[src/rtl/regfile_pkg.sv]
// Shared constants and enums for the register-file write-back slice.
package regfile_pkg;

    localparam int DATA_W   = 32;
    localparam int ADDR_W   = 5;
    localparam int NUM_REGS = 32;

    localparam logic [ADDR_W-1:0] SP_ADDR = 5'd29;
    localparam logic [DATA_W-1:0] SP_INIT = 32'd252;

    // Clear index is one bit wider than an address so it can reach NUM_REGS.
    localparam logic [ADDR_W:0]   CLR_FIRST = 6'd1;
    localparam logic [ADDR_W:0]   CLR_END   = 6'd32;

    typedef enum logic {
        CLEAR = 1'b0,
        RUN   = 1'b1
    } wb_state_t;

    typedef enum logic {
        SRC_ALU = 1'b0,
        SRC_MEM = 1'b1
    } wb_src_t;

endpackage : regfile_pkg

[src/rtl/wb_rr_arbiter.sv]
// Two-requester round-robin grant for the write-back port.
// Under contention the requester not named by last_grant wins and becomes
// the new last_grant; a lone requester is simply granted.
module wb_rr_arbiter
    import regfile_pkg::*;
(
    input  logic clk,
    input  logic nrst,
    input  logic enable,
    input  logic req_alu,
    input  logic req_mem,
    output logic gnt_alu,
    output logic gnt_mem
);

    wb_src_t last_grant_r;
    logic    gnt_alu_s;
    logic    gnt_mem_s;

    // Combinational grant; nothing is granted while disabled.
    always_comb begin
        gnt_alu_s = 1'b0;
        gnt_mem_s = 1'b0;
        if (!enable) begin
            gnt_alu_s = 1'b0;
            gnt_mem_s = 1'b0;
        end else if (req_alu && req_mem) begin
            if (last_grant_r == SRC_ALU) begin
                gnt_mem_s = 1'b1;
            end else begin
                gnt_alu_s = 1'b1;
            end
        end else if (req_alu) begin
            gnt_alu_s = 1'b1;
        end else if (req_mem) begin
            gnt_mem_s = 1'b1;
        end else begin
            gnt_alu_s = 1'b0;
            gnt_mem_s = 1'b0;
        end
    end

    // Remember the winner of each contended cycle.
    always_ff @(posedge clk) begin
        if (nrst) begin
            last_grant_r <= SRC_ALU;
        end else if (enable && req_alu && req_mem) begin
            last_grant_r <= gnt_mem_s ? SRC_MEM : SRC_ALU;
        end else begin
            last_grant_r <= last_grant_r;
        end
    end

    assign gnt_alu = gnt_alu_s;
    assign gnt_mem = gnt_mem_s;

endmodule : wb_rr_arbiter

[src/rtl/regfile_writeback.sv]
// Write-side master of the 32x32 register file: clears r1..r31 after reset
// (stack pointer gets its initial value), then arbitrates ALU and load
// results onto the single registered write port with a one-entry bypass.
module regfile_writeback
    import regfile_pkg::*;
(
    input  logic              clk,
    input  logic              nrst,
    input  logic              alu_valid,
    output logic              alu_ready,
    input  logic [ADDR_W-1:0] alu_addr,
    input  logic [DATA_W-1:0] alu_data,
    input  logic              mem_valid,
    output logic              mem_ready,
    input  logic [ADDR_W-1:0] mem_addr,
    input  logic [DATA_W-1:0] mem_data,
    output logic              wr_en,
    output logic [ADDR_W-1:0] wr_addr,
    output logic [DATA_W-1:0] wr_data,
    output logic              init_done,
    output logic              r0_drop,
    input  logic [ADDR_W-1:0] byp_addrA,
    input  logic [ADDR_W-1:0] byp_addrB,
    output logic              byp_hitA,
    output logic              byp_hitB,
    output logic [DATA_W-1:0] byp_dataA,
    output logic [DATA_W-1:0] byp_dataB
);

    wb_state_t         state_r;
    logic [ADDR_W:0]   clr_idx_r;
    logic              wr_en_r;
    logic [ADDR_W-1:0] wr_addr_r;
    logic [DATA_W-1:0] wr_data_r;
    logic              init_done_r;
    logic              r0_drop_r;

    logic              run_s;
    logic              gnt_alu_s;
    logic              gnt_mem_s;
    logic              xfer_s;
    logic [ADDR_W-1:0] src_addr_s;
    logic [DATA_W-1:0] src_data_s;
    logic              hit_a_s;
    logic              hit_b_s;
    logic [DATA_W-1:0] data_a_s;
    logic [DATA_W-1:0] data_b_s;

    assign run_s = (state_r == RUN);

    wb_rr_arbiter u_arb (
        .clk     (clk),
        .nrst    (nrst),
        .enable  (run_s),
        .req_alu (alu_valid),
        .req_mem (mem_valid),
        .gnt_alu (gnt_alu_s),
        .gnt_mem (gnt_mem_s)
    );

    // Select the granted source; a grant is only ever given to a valid source.
    always_comb begin
        xfer_s     = 1'b0;
        src_addr_s = {ADDR_W{1'b0}};
        src_data_s = {DATA_W{1'b0}};
        if (gnt_mem_s) begin
            xfer_s     = 1'b1;
            src_addr_s = mem_addr;
            src_data_s = mem_data;
        end else if (gnt_alu_s) begin
            xfer_s     = 1'b1;
            src_addr_s = alu_addr;
            src_data_s = alu_data;
        end else begin
            xfer_s     = 1'b0;
            src_addr_s = {ADDR_W{1'b0}};
            src_data_s = {DATA_W{1'b0}};
        end
    end

    // Clear sequencer plus registered write port; reset discards anything in flight.
    always_ff @(posedge clk) begin
        if (nrst) begin
            state_r     <= CLEAR;
            clr_idx_r   <= CLR_FIRST;
            wr_en_r     <= 1'b0;
            wr_addr_r   <= {ADDR_W{1'b0}};
            wr_data_r   <= {DATA_W{1'b0}};
            init_done_r <= 1'b0;
            r0_drop_r   <= 1'b0;
        end else begin
            case (state_r)
                CLEAR: begin
                    r0_drop_r <= 1'b0;
                    if (clr_idx_r == CLR_END) begin
                        wr_en_r     <= 1'b0;
                        init_done_r <= 1'b1;
                        state_r     <= RUN;
                    end else begin
                        wr_en_r   <= 1'b1;
                        wr_addr_r <= clr_idx_r[ADDR_W-1:0];
                        wr_data_r <= (clr_idx_r[ADDR_W-1:0] == SP_ADDR) ? SP_INIT
                                                                         : {DATA_W{1'b0}};
                        clr_idx_r <= clr_idx_r + 6'd1;
                    end
                end
                RUN: begin
                    if (xfer_s && (src_addr_s == {ADDR_W{1'b0}})) begin
                        // r0 is hard zero: accept the result but never write it.
                        wr_en_r   <= 1'b0;
                        r0_drop_r <= 1'b1;
                    end else if (xfer_s) begin
                        wr_en_r   <= 1'b1;
                        wr_addr_r <= src_addr_s;
                        wr_data_r <= src_data_s;
                        r0_drop_r <= 1'b0;
                    end else begin
                        wr_en_r   <= 1'b0;
                        r0_drop_r <= 1'b0;
                    end
                end
                default: begin
                    state_r   <= CLEAR;
                    clr_idx_r <= CLR_FIRST;
                    wr_en_r   <= 1'b0;
                    r0_drop_r <= 1'b0;
                end
            endcase
        end
    end

    // Forward the write in flight to operand readers; r0 never forwards.
    always_comb begin
        hit_a_s  = 1'b0;
        hit_b_s  = 1'b0;
        data_a_s = {DATA_W{1'b0}};
        data_b_s = {DATA_W{1'b0}};
        hit_a_s  = wr_en_r && (byp_addrA == wr_addr_r) && (byp_addrA != {ADDR_W{1'b0}});
        hit_b_s  = wr_en_r && (byp_addrB == wr_addr_r) && (byp_addrB != {ADDR_W{1'b0}});
        if (hit_a_s) begin
            data_a_s = wr_data_r;
        end else begin
            data_a_s = {DATA_W{1'b0}};
        end
        if (hit_b_s) begin
            data_b_s = wr_data_r;
        end else begin
            data_b_s = {DATA_W{1'b0}};
        end
    end

    assign alu_ready = gnt_alu_s;
    assign mem_ready = gnt_mem_s;
    assign wr_en     = wr_en_r;
    assign wr_addr   = wr_addr_r;
    assign wr_data   = wr_data_r;
    assign init_done = init_done_r;
    assign r0_drop   = r0_drop_r;
    assign byp_hitA  = hit_a_s;
    assign byp_hitB  = hit_b_s;
    assign byp_dataA = data_a_s;
    assign byp_dataB = data_b_s;

endmodule : regfile_writeback

[config.mk]
export PLATFORM = asap7
export DESIGN_NAME = regfile_writeback
export DESIGN_NICKNAME = d
export VERILOG_FILES = /design/src/rtl/regfile_pkg.sv /design/src/rtl/wb_rr_arbiter.sv /design/src/rtl/regfile_writeback.sv
export SDC_FILE = /design/constraint.sdc
export NUM_CORES = 1
export LEC_CHECK = 0
export BUFFER_PORTS_ARGS = -buffer_cell BUFx2_ASAP7_75t_R
export CORE_ASPECT_RATIO = 1.25
export CORE_MARGIN = 0.75
export CORE_UTILIZATION = 35
export CORNER = WC
export CTS_CLUSTER_SIZE = 30
export DETAILED_ROUTE_END_ITERATION = 7
export GPL_TIMING_DRIVEN = 0
export PLACE_DENSITY = 0.67
export SLEW_MARGIN = 20
export SYNTH_ARGS = -nofsm -noshare
export SYNTH_HDL_FRONTEND = slang
export SYNTH_SLANG_ARGS = --single-unit
[constraint.sdc]
# times in ps, capacitances in fF
create_clock -name clk -period 845 [get_ports clk]
set_clock_uncertainty 5 [all_clocks]
set_input_delay 169 -clock clk [delete_from_list [all_inputs] [get_ports clk]]
set_output_delay 169 -clock clk [all_outputs]
set_load 2 [all_outputs]
# Yosys cells after proc, flatten, opt, wreduce, memory -nomap -nowiden
# Index checks and enable logic that the tools add are counted.
# word_totals
reg_bits	48
latch_bits	0
ram_bits	0
romBits	0
out_inout_bits	108
word_cells	67
mem_count	0
# classes
addsub	1
multipliers	0
div	0
magnitude_cmp	0
eq_ne	7
shifts	0
n_mux	35
bitwise	2
reduce_logical	14
# ops
operator	n
two-way mux 32 bit	7
case mux 32 bit (2 select lines)	1
two-way mux 5 bit	5
two-way mux 1 bit	18
equality test 5 bit	2
case mux 5 bit (2 select lines)	1
nonzero test 5 bit	2
logical AND 1 bit	8
two-way mux 8 bit	1
adder 6 x 1 -> 6 bit, second input constant	1
equality test 6 bit, second input constant	1
equality test 5 bit, second input constant	1
zero test 5 bit	1
inequality test 2 bit, second input constant	2
case mux 1 bit (2 select lines)	2
AND reduction 2 bit	2
AND reduction 3 bit	1
inequality test 2 x 1 -> 1 bit, second input constant	1
NOT 1 bit	2

# Logic depth before layout (Yosys ltp)
# Gate-level depths: netlist of the first run.
# depth
ltp_word	9
ltp_mapped	11
mapped_depth_nobuf	6

# By module
# From an unflattened synthesis of the first run, not the netlist that was laid out.
# hier_totals
cells_unflattened	357
hier_area_um2	44.440
# modules_own_cells
mod	instances	cells_per_inst	area_each_um2
regfile_writeback	1	348	43.390
wb_rr_arbiter	1	9	1.050

# Worst setup path before layout of the first run
# Ideal clock, no wire load.
# synth_timing
path_type	input port to output port
start	in byp_addrA[0]
end	out byp_dataA[10]
arrival_ps	451.3
path_slack_ps	219.7
path_stages	6
path_cell_list	XNOR2x2 -> OR5x1 -> AO21x1 -> BUFx2 -> BUFx2 -> NOR2x1
# synth_via
elab_chain_cells	4
word_cells_on_any_way	5
# synth_lines
element	line_no	rtl
start, declared	regfile_writeback.sv:22	input logic [ADDR_W-1:0] byp_addrA,
equality test 5 bit	regfile_writeback.sv:138	hit_a_s = wr_en_r && (byp_addrA == wr_addr_r) && (byp_addrA != {ADDR_W{1'b0}});
logical AND 1 bit	regfile_writeback.sv:138	
logical AND 1 bit *	regfile_writeback.sv:138	
two-way mux 32 bit *	regfile_writeback.sv:140	if (hit_a_s) begin
end, declared	regfile_writeback.sv:26	output logic [DATA_W-1:0] byp_dataA,
# Mark *: on every way between the ends. The rest lies on a longest branch, timed or not.

# Final worst setup path of the first run
# layout_timing
start	reg wr_addr_r[0], in the netlist wr_addr[0]
end	out byp_dataB[11]
# layout_via
elab_chain_cells	4
# layout_lines
element	line_no	rtl
start, declared	regfile_writeback.sv:33	logic [ADDR_W-1:0] wr_addr_r;
start signal, assigned	regfile_writeback.sv:87	wr_addr_r <= {ADDR_W{1'b0}};
start signal, assigned	regfile_writeback.sv:101	wr_addr_r <= clr_idx_r[ADDR_W-1:0];
start signal, assigned	regfile_writeback.sv:114	wr_addr_r <= src_addr_s;
equality test 5 bit	regfile_writeback.sv:139	hit_b_s = wr_en_r && (byp_addrB == wr_addr_r) && (byp_addrB != {ADDR_W{1'b0}});
logical AND 1 bit (2 in series)	regfile_writeback.sv:139	
two-way mux 32 bit	regfile_writeback.sv:145	if (hit_b_s) begin
end, declared	regfile_writeback.sv:27	output logic [DATA_W-1:0] byp_dataB
# No other way between the ends.

==> results of run 1 <==
-- final cells by class --
cell class / count / area, sq um / area share, %
multi-input combinational: 241 / 24.5 / 36.6
timing repair buffer: 194 / 14.1 / 21.1
sequential: 48 / 14.0 / 20.9
buffer: 69 / 8.08 / 12.1
tap: 96 / 2.80 / 4.18
inverter: 52 / 2.29 / 3.42
clock buffer: 8 / 1.14 / 1.70
-- where the power goes --
group,total [mW],switching [mW],internal [mW]
Sequential,0.0544,0.000939,0.0534
Combinational,0.0143,0.00529,0.00800
Clock,0.0372,0.0170,0.0202
-- flip-flops by register name (all words and copies together) (netlist names) --
register / count
wr_data: 32
wr_addr: 5
wr_en: 1
clr_idx_r: 6
u_arb.last_grant_r: 1
r0_drop: 1
init_done: 1
run_s: 1
-- per-layer routing --
metal | up-vias | global-route usage [%] | share of wire, %
M1 | 1774 | - | -
M2 | 2252 | 18.3 | 35
M3 | 315 | 19.7 | 48
M4 | 133 | 2.63 | 8.1
M5 | 0 | 4.34 | 8.4
M6 | 0 | 0 | 0
M7 | - | 0 | 0
-- cells in the final DEF (no fill, tap or decap), drive strengths merged --
cell type and instances:
AND2 10, AND3 8, AND4 2, AO21 8
AO22 1, AO221 6, AO32 30, AOI21 1
BUF 271, DFFHQN 48, INV 52, NAND2 3
NOR2 73, OA21 6, OA211 36, OAI21 3
OAI22 1, OR3 40, OR4 2, OR5 2
XNOR2 9
-- cell families (layout without fill, tap and decap cells) --
family                 count (synthesis)  in the layout  synth area share (%)
AO/OA/AOI/OAI                         92             92                  21.8
AND/OR/NAND/NOR                      140            140                  25.4
XOR/XNOR                               9              9                  2.95
flip-flops                            48             48                  28.6
buffers and inverters                121            323                  21.2
-- metrics by stage --
step,total power [mW],worst slack (ps)
5_1_grt,0.109,84.5
6_report,0.106,108
4_1_cts,0.107,106
3_3_place_gp,0.0708,149
3_5_place_dp,0.0710,144
2_1_floorplan,0.0639,220
-- critical path, delay by kind of cell, from the launching register on --
family / cells / cell delay [ps]
flip-flops: 1 / 114
buffers and inverters: 3 / 146
AO/OA/AOI/OAI: 1 / 38
AND/OR/NAND/NOR: 4 / 176
-- worst max path at each step --
| stage | start | endpoint | slack [ps] | cells after the start |
|---|---|---|---|---|
| after floorplan | byp_addrA[0] | byp_dataA[10] | 220 | 6 |
| after global routing | wr_addr[0] | byp_dataB[5] | 84 | 8 |
| after global placement | byp_addrA[0] | byp_dataA[7] | 149 | 8 |
| after CTS | wr_addr[0] | byp_dataB[5] | 106 | 8 |
| after detailed placement | byp_addrA[0] | byp_dataA[16] | 144 | 8 |
| final | wr_addr[0] | byp_dataB[11] | 108 | 8 |
==> run_results.csv, run 1 <==
group,metric,value,unit
clock_tree,postCtsSetupBuffers,0,
clock_tree,clockBufferDepth,2,
setup_path,r2r_start,"run_s",
setup_path,worst_ep_arrival_time,563,ps
min_path,min_from,"init_done",
layout,drive_above_1_share,54.6,%
placement,gp_congestion,0.588,
drt,drt_pass1_iterations,4,
clock_tree,clk_latency,85,ps
clock_tree,clk_pin_slew,42,ps
layout,syn_to_final_growth,37.0,%
global_routing,grt_usage,9.25,%
floorplanning,start_util,35.8,%
synthesis,syn_inst,410,
min_path,hold_depth,2,
synthesis,yosys_warnings,1,
synthesis,synth_common_cells,"NOR2x1, INVx1, DFFHQNx1",
synthesis,ys_seq_elements,48,
timing,hold_viol_final,0,
layout,n_fill_cell,753,
clock_tree,cts_buffers,5,
drt,drt-m2-wl,488,um
synthesis,ys_seq_area_share,28.6,%
synthesis,postSynthAreaPerCell,0.119,sq um
layout,insertedDiodeCount,0,
global_routing,grt_max_degree,15,
pwr,leakagePower,1170,nW
pwr,power_density,1580,mW/mm^2
drt,route.m3.wl,672,um
placement,hpwl,1140,um
setup_path,crit_required,671,ps
drt,wirelength,1390,um
clock_tree,cts_num_sinks,48,
drt,wl_m4,112,um
setup_path,ff2ff_setup_slack,257,ps
timing,rsz0062_at_grt,"false",
timing,finalSetupViolations,0,
drt,routedWlPerCell,1.96,um
floorplanning,rows,48,
clock_tree,cts_tree,"built",
timing,fmax,1.36,GHz
floorplanning,io_pins,196,
drt,vias,4474,
timing,period_share,87.2,%
timing,min_period,737,ps
layout,fin_nets,699,
synthesis,ys.flop_type,"DFFHQNx1",
global_routing,grt_overflow,0,
synthesis,synth_area,48.9,sq um
drt,ant_nets,0,
timing,max_slew.worst_pin.slew,139,ps
layout,utilization,49.0,%
clock_tree,cts_root_buf,"BUFx4",
synthesis,synth_top_area_cell,"DFFHQNx1",
placement,portBuffers,194,
global_routing,grt_pass1_wl,2120,um
synthesis,synth_cell_types,25,
setup_path,path_common_cell,"BUFx2",
floorplanning,die_y,14.7,um
setup_path,cp-start-kind,"flip-flop",
setup_path,critPathKind,"flip-flop to output port",
floorplanning,core,136,sq um
timing,timing.hold.ws,99.4,ps
run_status,status,"finished clean",
timing,tns,0,ps
setup_path,rr_worst_depth,10,
setup_path,end_kind,"output port",
layout,final_cells,708,
synthesis,async_flop_share,0,%
timing,slew_headroom,56.4,%
drt,vias_per_cell,6.32,
clock_tree,hold_buffers,0,
setup_path,max_stage_delay,114,ps
synthesis,yosysMostFrequentCell,"NOR2x1",
clock_tree,cts_resized,0,
drt,drc_errors,0,
clock_tree,cts-htree-levels,2,
placement,dp.cells,700,
synthesis,synth_area_leaders,"DFFHQNx1, NOR2x1, BUFx6f",
setup_path,slowest_stage,"DFFHQNx1",
global_routing,grt_pass1_vias,4472,
floorplanning,dieArea,177,sq um
drt,drtIter0Drc,121,
min_path,hold_end,"init_done",
setup_path,crit_fanout,10,
layout,final_area,66.9,sq um
pwr,ir_drop,1.02,mV
timing,slew_viol_final,0,
placement,place_area,65.8,sq um
setup_path,path_cells,"AND4x1 -> OA21x2 -> OR4x1 -> OR3x1 -> BUFx2 -> BUFx2 -> NOR2x1 -> BUFx2",
floorplanning,dieWidth,12.1,um
synthesis,synthesis.nets,498,
setup_path,r2r_end,"wr_data[27]",
flow_run,drv_cap,0,
synthesis,synth_top_area_share,28.6,%
min_path,hp-class,"flip-flop to flip-flop",
Power figures use the tool's default switching activity.
==> inputs of run 2 (changes only) <==
--- a/config.mk
+++ b/config.mk
@@ -13,7 +13,7 @@
 export CTS_CLUSTER_SIZE = 30
 export DETAILED_ROUTE_END_ITERATION = 7
 export GPL_TIMING_DRIVEN = 0
-export PLACE_DENSITY = 0.67
+export PLACE_DENSITY = 0.72
 export SLEW_MARGIN = 20
 export SYNTH_ARGS = -nofsm -noshare
 export SYNTH_HDL_FRONTEND = slang
==> run 2 against run 1 <==
Effect of this change: first-iteration DRC count fell by 11%; via count fell by 0.47%; sequential cell count did not move; total power fell by 4.7%; combinational power barely moved; critical path depth did not move; global-route usage barely moved; core utilization fell by 0.15 points; count of clock-buffer cells in the layout fell by 2; hold slack got worse by 1.2 ps; critical path type unchanged; critical endpoint is now byp_dataB[2].
==> run_results.csv, run 2 (synthesized netlist as in run 1, its figures left out) <==
group,metric,value,unit
layout,insertedDiodeCount,0,
layout,largest_reg_flops,32,
global_routing,grt_max_degree,17,
setup_path,path_cells,"AND4x1 -> OA21x2 -> OR4x1 -> OR3x1 -> BUFx2 -> BUFx2 -> NOR2x1 -> BUFx2",
timing,hold_viol_final,0,
setup_path,crit_required,671,ps
global_routing,grt_pass1_vias,4561,
pwr,p_sw,24.8,uW
clock_tree,cts-htree-levels,2,
timing,min_period,738,ps
flow_run,drv_cap,0,
drt,wl_m4,120,um
placement,gp_congestion,0.577,
setup_path,cp-start-kind,"flip-flop",
floorplanning,dieArea,177,sq um
timing,timing.hold.ws,98.2,ps
global_routing,grt_usage,9.29,%
layout,drive_above_1_share,54.6,%
drt,drt_pass1_iterations,4,
drt,drtIter0Drc,108,
setup_path,worst-path-buf-inv,3,
floorplanning,io_pins,196,
timing,slew_headroom,55.8,%
drt,vias_per_cell,6.29,
clock_tree,clk_pin_slew,45,ps
placement,portBuffers,194,
pwr,leakagePower,1160,nW
layout,fin_nets,699,
setup_path,crit_fanout,10,
timing,period_share,87.4,%
drt,drt-m2-wl,484,um
min_path,hp-class,"flip-flop to flip-flop",
drt,wirelength,1390,um
setup_path,end_kind,"output port",
clock_tree,clockBufferDepth,2,
timing,max_slew.worst_pin.slew,141,ps
timing,slew_viol_final,0,
floorplanning,dieWidth,12.1,um
setup_path,path_common_cell,"BUFx2",
layout,final_common_cell,"BUFx2",
clock_tree,hold_buffers,0,
pwr,switching_share,24.6,%
timing,finalSetupViolations,0,
clock_tree,postCtsSetupBuffers,0,
floorplanning,die_y,14.7,um
clock_tree,cts_resized,0,
setup_path,slowest_stage,"DFFHQNx1",
floorplanning,rows,48,
clock_tree,clk_latency,86,ps
pwr,seqPwrFrac,53.9,%
drt,drc_errors,0,
run_status,status,"finished clean",
drt,routedWlPerCell,1.96,um
timing,rsz0062_at_grt,"false",
layout,final_cell_mix,"BUFx2, NOR2x1, INVx1",
setup_path,max_stage_delay,117,ps
timing,tns,0,ps
pwr,power_density,1510,mW/mm^2
layout,syn_to_final_growth,36.6,%
floorplanning,core,136,sq um
clock_tree,cts_root_buf,"BUFx4",
floorplanning,start_util,35.8,%
global_routing,grt_overflow,0,
clock_tree,cts_num_sinks,48,
timing,fmax,1.35,GHz
pwr,ir_drop,0.757,mV
layout,n_fill_cell,743,
global_routing,grt_pass1_wl,2120,um
drt,ant_nets,0,
clock_tree,cts_buffers,5,
pwr,p_clk_share,32.0,%
pwr,p_comb_share,14.1,%
setup_path,cp_top_family,"simple AND/OR/NAND/NOR gates",
pwr,internal-power,75.0,uW
drt,vias,4453,
layout,multi_input_area,24.5,sq um
layout,seq_area,14.0,sq um
setup_path,worst_ep_arrival_time,564,ps
setup_path,critPathKind,"flip-flop to output port",
placement,hpwl,1130,um
drt,route.m3.wl,672,um
clock_tree,cts_tree,"built",
[run 2: cell count changes in the layout (fill, tap and decap cells not counted), sizes merged]
cell,delta
INV,+2
BUF,-2
[run 2: path summary, 6_finish.rpt]
| kind | from | end | depth (start not counted) | slack (ps) |
|---|---|---|---|---|
| setup / recovery | wr_addr[4] | byp_dataB[2] | 8 | 107 |
| hold / removal | clr_idx_r[5] | clr_idx_r[5] | 2 | 98 |
| hold reg to reg | clr_idx_r[5] | clr_idx_r[5] | 2 | 98 |
| setup reg to reg | run_s | wr_data[21] | 10 | 247 |
[run 2: worst reg2reg max path, stage delays in order, from the launching register on]
cell	delay (ps)
DFFHQNx1	120
INVx1	52
BUFx2	62
AO32x1	55
OR5x1	81
BUFx6f	43
NOR2x2	23
BUFx6f	38
BUFx6f	33
OA211x2	44
BUFx6f	24
[run 2: final cells by class]
| class | count | area share, % |
|---|---|---|
| multi-input combinational | 241 | 36.7 |
| clock inverter | 2 | 0.328 |
| tap | 96 | 4.19 |
| sequential | 48 | 21.0 |
| buffer | 69 | 12.1 |
| inverter | 52 | 3.43 |
| timing repair buffer | 194 | 21.2 |
| clock buffer | 6 | 1.07 |
[run 2: through the flow]
stage	util, %	worst slack (ps)	cells	instance area, sq um	power, mW
finish	48.9	107	708	66.7	0.101
floorplan	-	220	410	48.9	0.0639
detailed placement	48.2	144	700	65.8	0.0710
CTS	48.9	102	708	66.7	0.101
global placement	48.2	148	700	65.8	0.0708
global route	48.9	83.8	708	66.7	0.104
[run 2: power groups by stage]
stage / clock, mW / combinational, mW / sequential (mW)
floorplan: 0 / 0.00736 / 0.0566
global route: 0.0344 / 0.0149 / 0.0545
CTS: 0.0327 / 0.0143 / 0.0544
detailed placement: 0 / 0.0143 / 0.0567
global placement: 0 / 0.0141 / 0.0567
finish: 0.0323 / 0.0143 / 0.0544
[run 2: layer usage]
layer	vias to the layer above	track usage, %	share of wire (%)
M4	126	2.74	8.6
M7	-	0	0
M5	0	4.09	8.1
M1	1774	-	-
M2	2229	18.3	35
M3	324	19.9	48
M6	0	0	0
==> inputs of run 3 (changes only) <==
--- a/config.mk
+++ b/config.mk
@@ -7,7 +7,7 @@
 export LEC_CHECK = 0
 export BUFFER_PORTS_ARGS = -buffer_cell BUFx2_ASAP7_75t_R
 export CORE_ASPECT_RATIO = 1.25
-export CORE_MARGIN = 0.75
+export CORE_MARGIN = 1.5
 export CORE_UTILIZATION = 35
 export CORNER = WC
 export CTS_CLUSTER_SIZE = 30
==> run 3 against run 2 <==
Effect of this change: non-clock buffer count stayed put; sequential cell count stayed put; die area is 24% higher; routed wire length is 10% higher; combinational power hardly changed; via count is 1.3% higher; largest cell class unchanged; critical path depth stayed put; critical path type unchanged; clock power is 9.3% lower; setup slack worse by 4.9 ps; design area is 0.17% lower; first-iteration DRC count is 13% lower.
==> run_results.csv, run 3 (synthesized netlist as in run 1, its figures left out) <==
group,metric,value,unit
run_status,status,"finished clean",
setup_path,slowest_stage,"DFFHQNx1",
drt,vias,4509,
clock_tree,cts_tree,"built",
global_routing,grt_overflow,0,
pwr,p_comb_share,14.6,%
min_path,min_from,"init_done",
global_routing,grt_pass1_vias,4465,
drt,drt_pass1_iterations,4,
timing,tns,0,ps
clock_tree,cts_root_buf,"BUFx4",
drt,drt-m2-wl,509,um
setup_path,cp-start-kind,"flip-flop",
clock_tree,clockBufferDepth,2,
pwr,power_density,1470,mW/mm^2
drt,ant_nets,0,
layout,syn_to_final_growth,36.3,%
pwr,p_clk_share,29.9,%
layout,n_fill_cell,743,
pwr,seqPwrFrac,55.5,%
timing,slew_headroom,56.4,%
drt,wl_m4,141,um
clock_tree,clk_latency,85,ps
setup_path,worst-path-buf-inv,3,
timing,rsz0062_at_grt,"false",
drt,vias_per_cell,6.37,
setup_path,ff2ff_setup_slack,255,ps
drt,drtIter0Drc,94,
placement,portBuffers,194,
global_routing,grt_max_degree,15,
pwr,internal-power,73.5,uW
drt,routedWlPerCell,2.16,um
layout,final_common_cell,"BUFx2",
clock_tree,postCtsSetupBuffers,0,
layout,final_cell_mix,"BUFx2, NOR2x1, INVx1",
min_path,hp-class,"flip-flop to flip-flop",
timing,period_share,87.9,%
min_path,hold_end,"init_done",
setup_path,critPathKind,"flip-flop to output port",
pwr,switching_share,23.9,%
setup_path,path_common_cell,"BUFx2",
setup_path,rr_worst_depth,10,
min_path,hold_depth,2,
setup_path,r2r_end,"wr_data[20]",
setup_path,cp_top_family,"simple AND/OR/NAND/NOR gates",
setup_path,crit_fanout,10,
layout,largest_reg_flops,32,
layout,drive_above_1_share,54.6,%
layout,fin_nets,699,
floorplanning,start_util,35.8,%
setup_path,worst-path-stages,8,
setup_path,path_cells,"AND4x1 -> OA21x2 -> OR4x1 -> OR3x1 -> BUFx2 -> BUFx2 -> NOR2x1 -> BUFx2",
clock_tree,cts_num_sinks,48,
timing,slew_viol_final,0,
setup_path,worst_ep_arrival_time,569,ps
timing,fmax,1.35,GHz
timing,hold_viol_final,0,
clock_tree,cts-htree-levels,2,
drt,route.m3.wl,743,um
flow_run,drv_cap,0,
floorplanning,die_y,16.2,um
timing,max_slew.worst_pin.slew,140,ps
placement,gp_congestion,0.536,
timing,min_period,743,ps
clock_tree,clk_pin_slew,42,ps
setup_path,max_stage_delay,117,ps
layout,insertedDiodeCount,0,
timing,finalSetupViolations,0,
placement,dpl_worst_slack,138,ps
pwr,leakagePower,1160,nW
setup_path,end_kind,"output port",
drt,drc_errors,0,
floorplanning,rows,48,
drt,wirelength,1530,um
clock_tree,hold_buffers,0,
setup_path,r2r_start,"run_s",
floorplanning,dieArea,220,sq um
floorplanning,dieWidth,13.6,um
drt,highest_layer,"M5",
setup_path,crit_required,671,ps
pwr,ir_drop,0.705,mV
clock_tree,cts_buffers,5,
floorplanning,io_pins,196,
clock_tree,cts_resized,0,
floorplanning,core,136,sq um
global_routing,grt_pass1_wl,2290,um
timing,finalWorstSetupSlack,102,ps
global_routing,grt_usage,8.14,%
placement,hpwl,1280,um
pwr,p_sw,23.4,uW
[run 3: layer usage]
metal | global-route usage [%] | up-vias
M7 | 0 | -
M6 | 0 | 0
M5 | 4.05 | 0
M4 | 2.93 | 127
M3 | 17.2 | 299
M2 | 15.3 | 2309
M1 | - | 1774
[run 3: tightest hold or removal path: cells and delay by family, from the launching register on]
family                 cells  cell delay, ps
buffers and inverters      1              16
AO/OA/AOI/OAI              1              36
flip-flops                 1              77
[run 3: how the worst max path moves through the flow]
stage	from	endpoint	slack, ps
after floorplan	byp_addrA[0]	byp_dataA[10]	220
after global placement	byp_addrA[0]	byp_dataA[3]	146
after detailed placement	byp_addrA[0]	byp_dataA[7]	138
after CTS	wr_addr[0]	byp_dataB[8]	99
after global routing	wr_addr[4]	byp_dataB[5]	83
final	wr_addr[0]	byp_dataB[8]	102
[run 3: power groups by stage]
stage          logic [mW]  clock network [mW]  registers [mW]
4_1_cts            0.0144              0.0299          0.0544
3_3_place_gp       0.0141                   0          0.0567
2_1_floorplan     0.00736                   0          0.0566
3_5_place_dp       0.0143                   0          0.0567
6_report           0.0143              0.0293          0.0545
5_1_grt            0.0149              0.0312          0.0545
[run 3: layout make-up]
type,instances,area [sq um],share of cell area [%]
Multi-Input combinational cell,241,24.5,36.8
Tap cell,96,2.80,4.20
Clock buffer,7,0.744,1.12
Inverter,52,2.29,3.44
Sequential cell,48,14.0,21.0
Clock inverter,1,0.0729,0.109
Timing Repair Buffer,194,14.1,21.2
Buffer,69,8.08,12.1
[run 3: stage by stage]
stage          utilization [%]  cells  cell area (sq um)  hold WS, ps  total power [mW]
3_5_place_dp              48.2    700               65.8         96.5            0.0710
2_1_floorplan                -    410               48.9         94.8            0.0639
3_3_place_gp              48.2    700               65.8         96.7            0.0708
5_1_grt                   48.8    708               66.6          100             0.101
6_report                  48.8    708               66.6         96.7            0.0981
4_1_cts                   48.8    708               66.6         97.0            0.0987
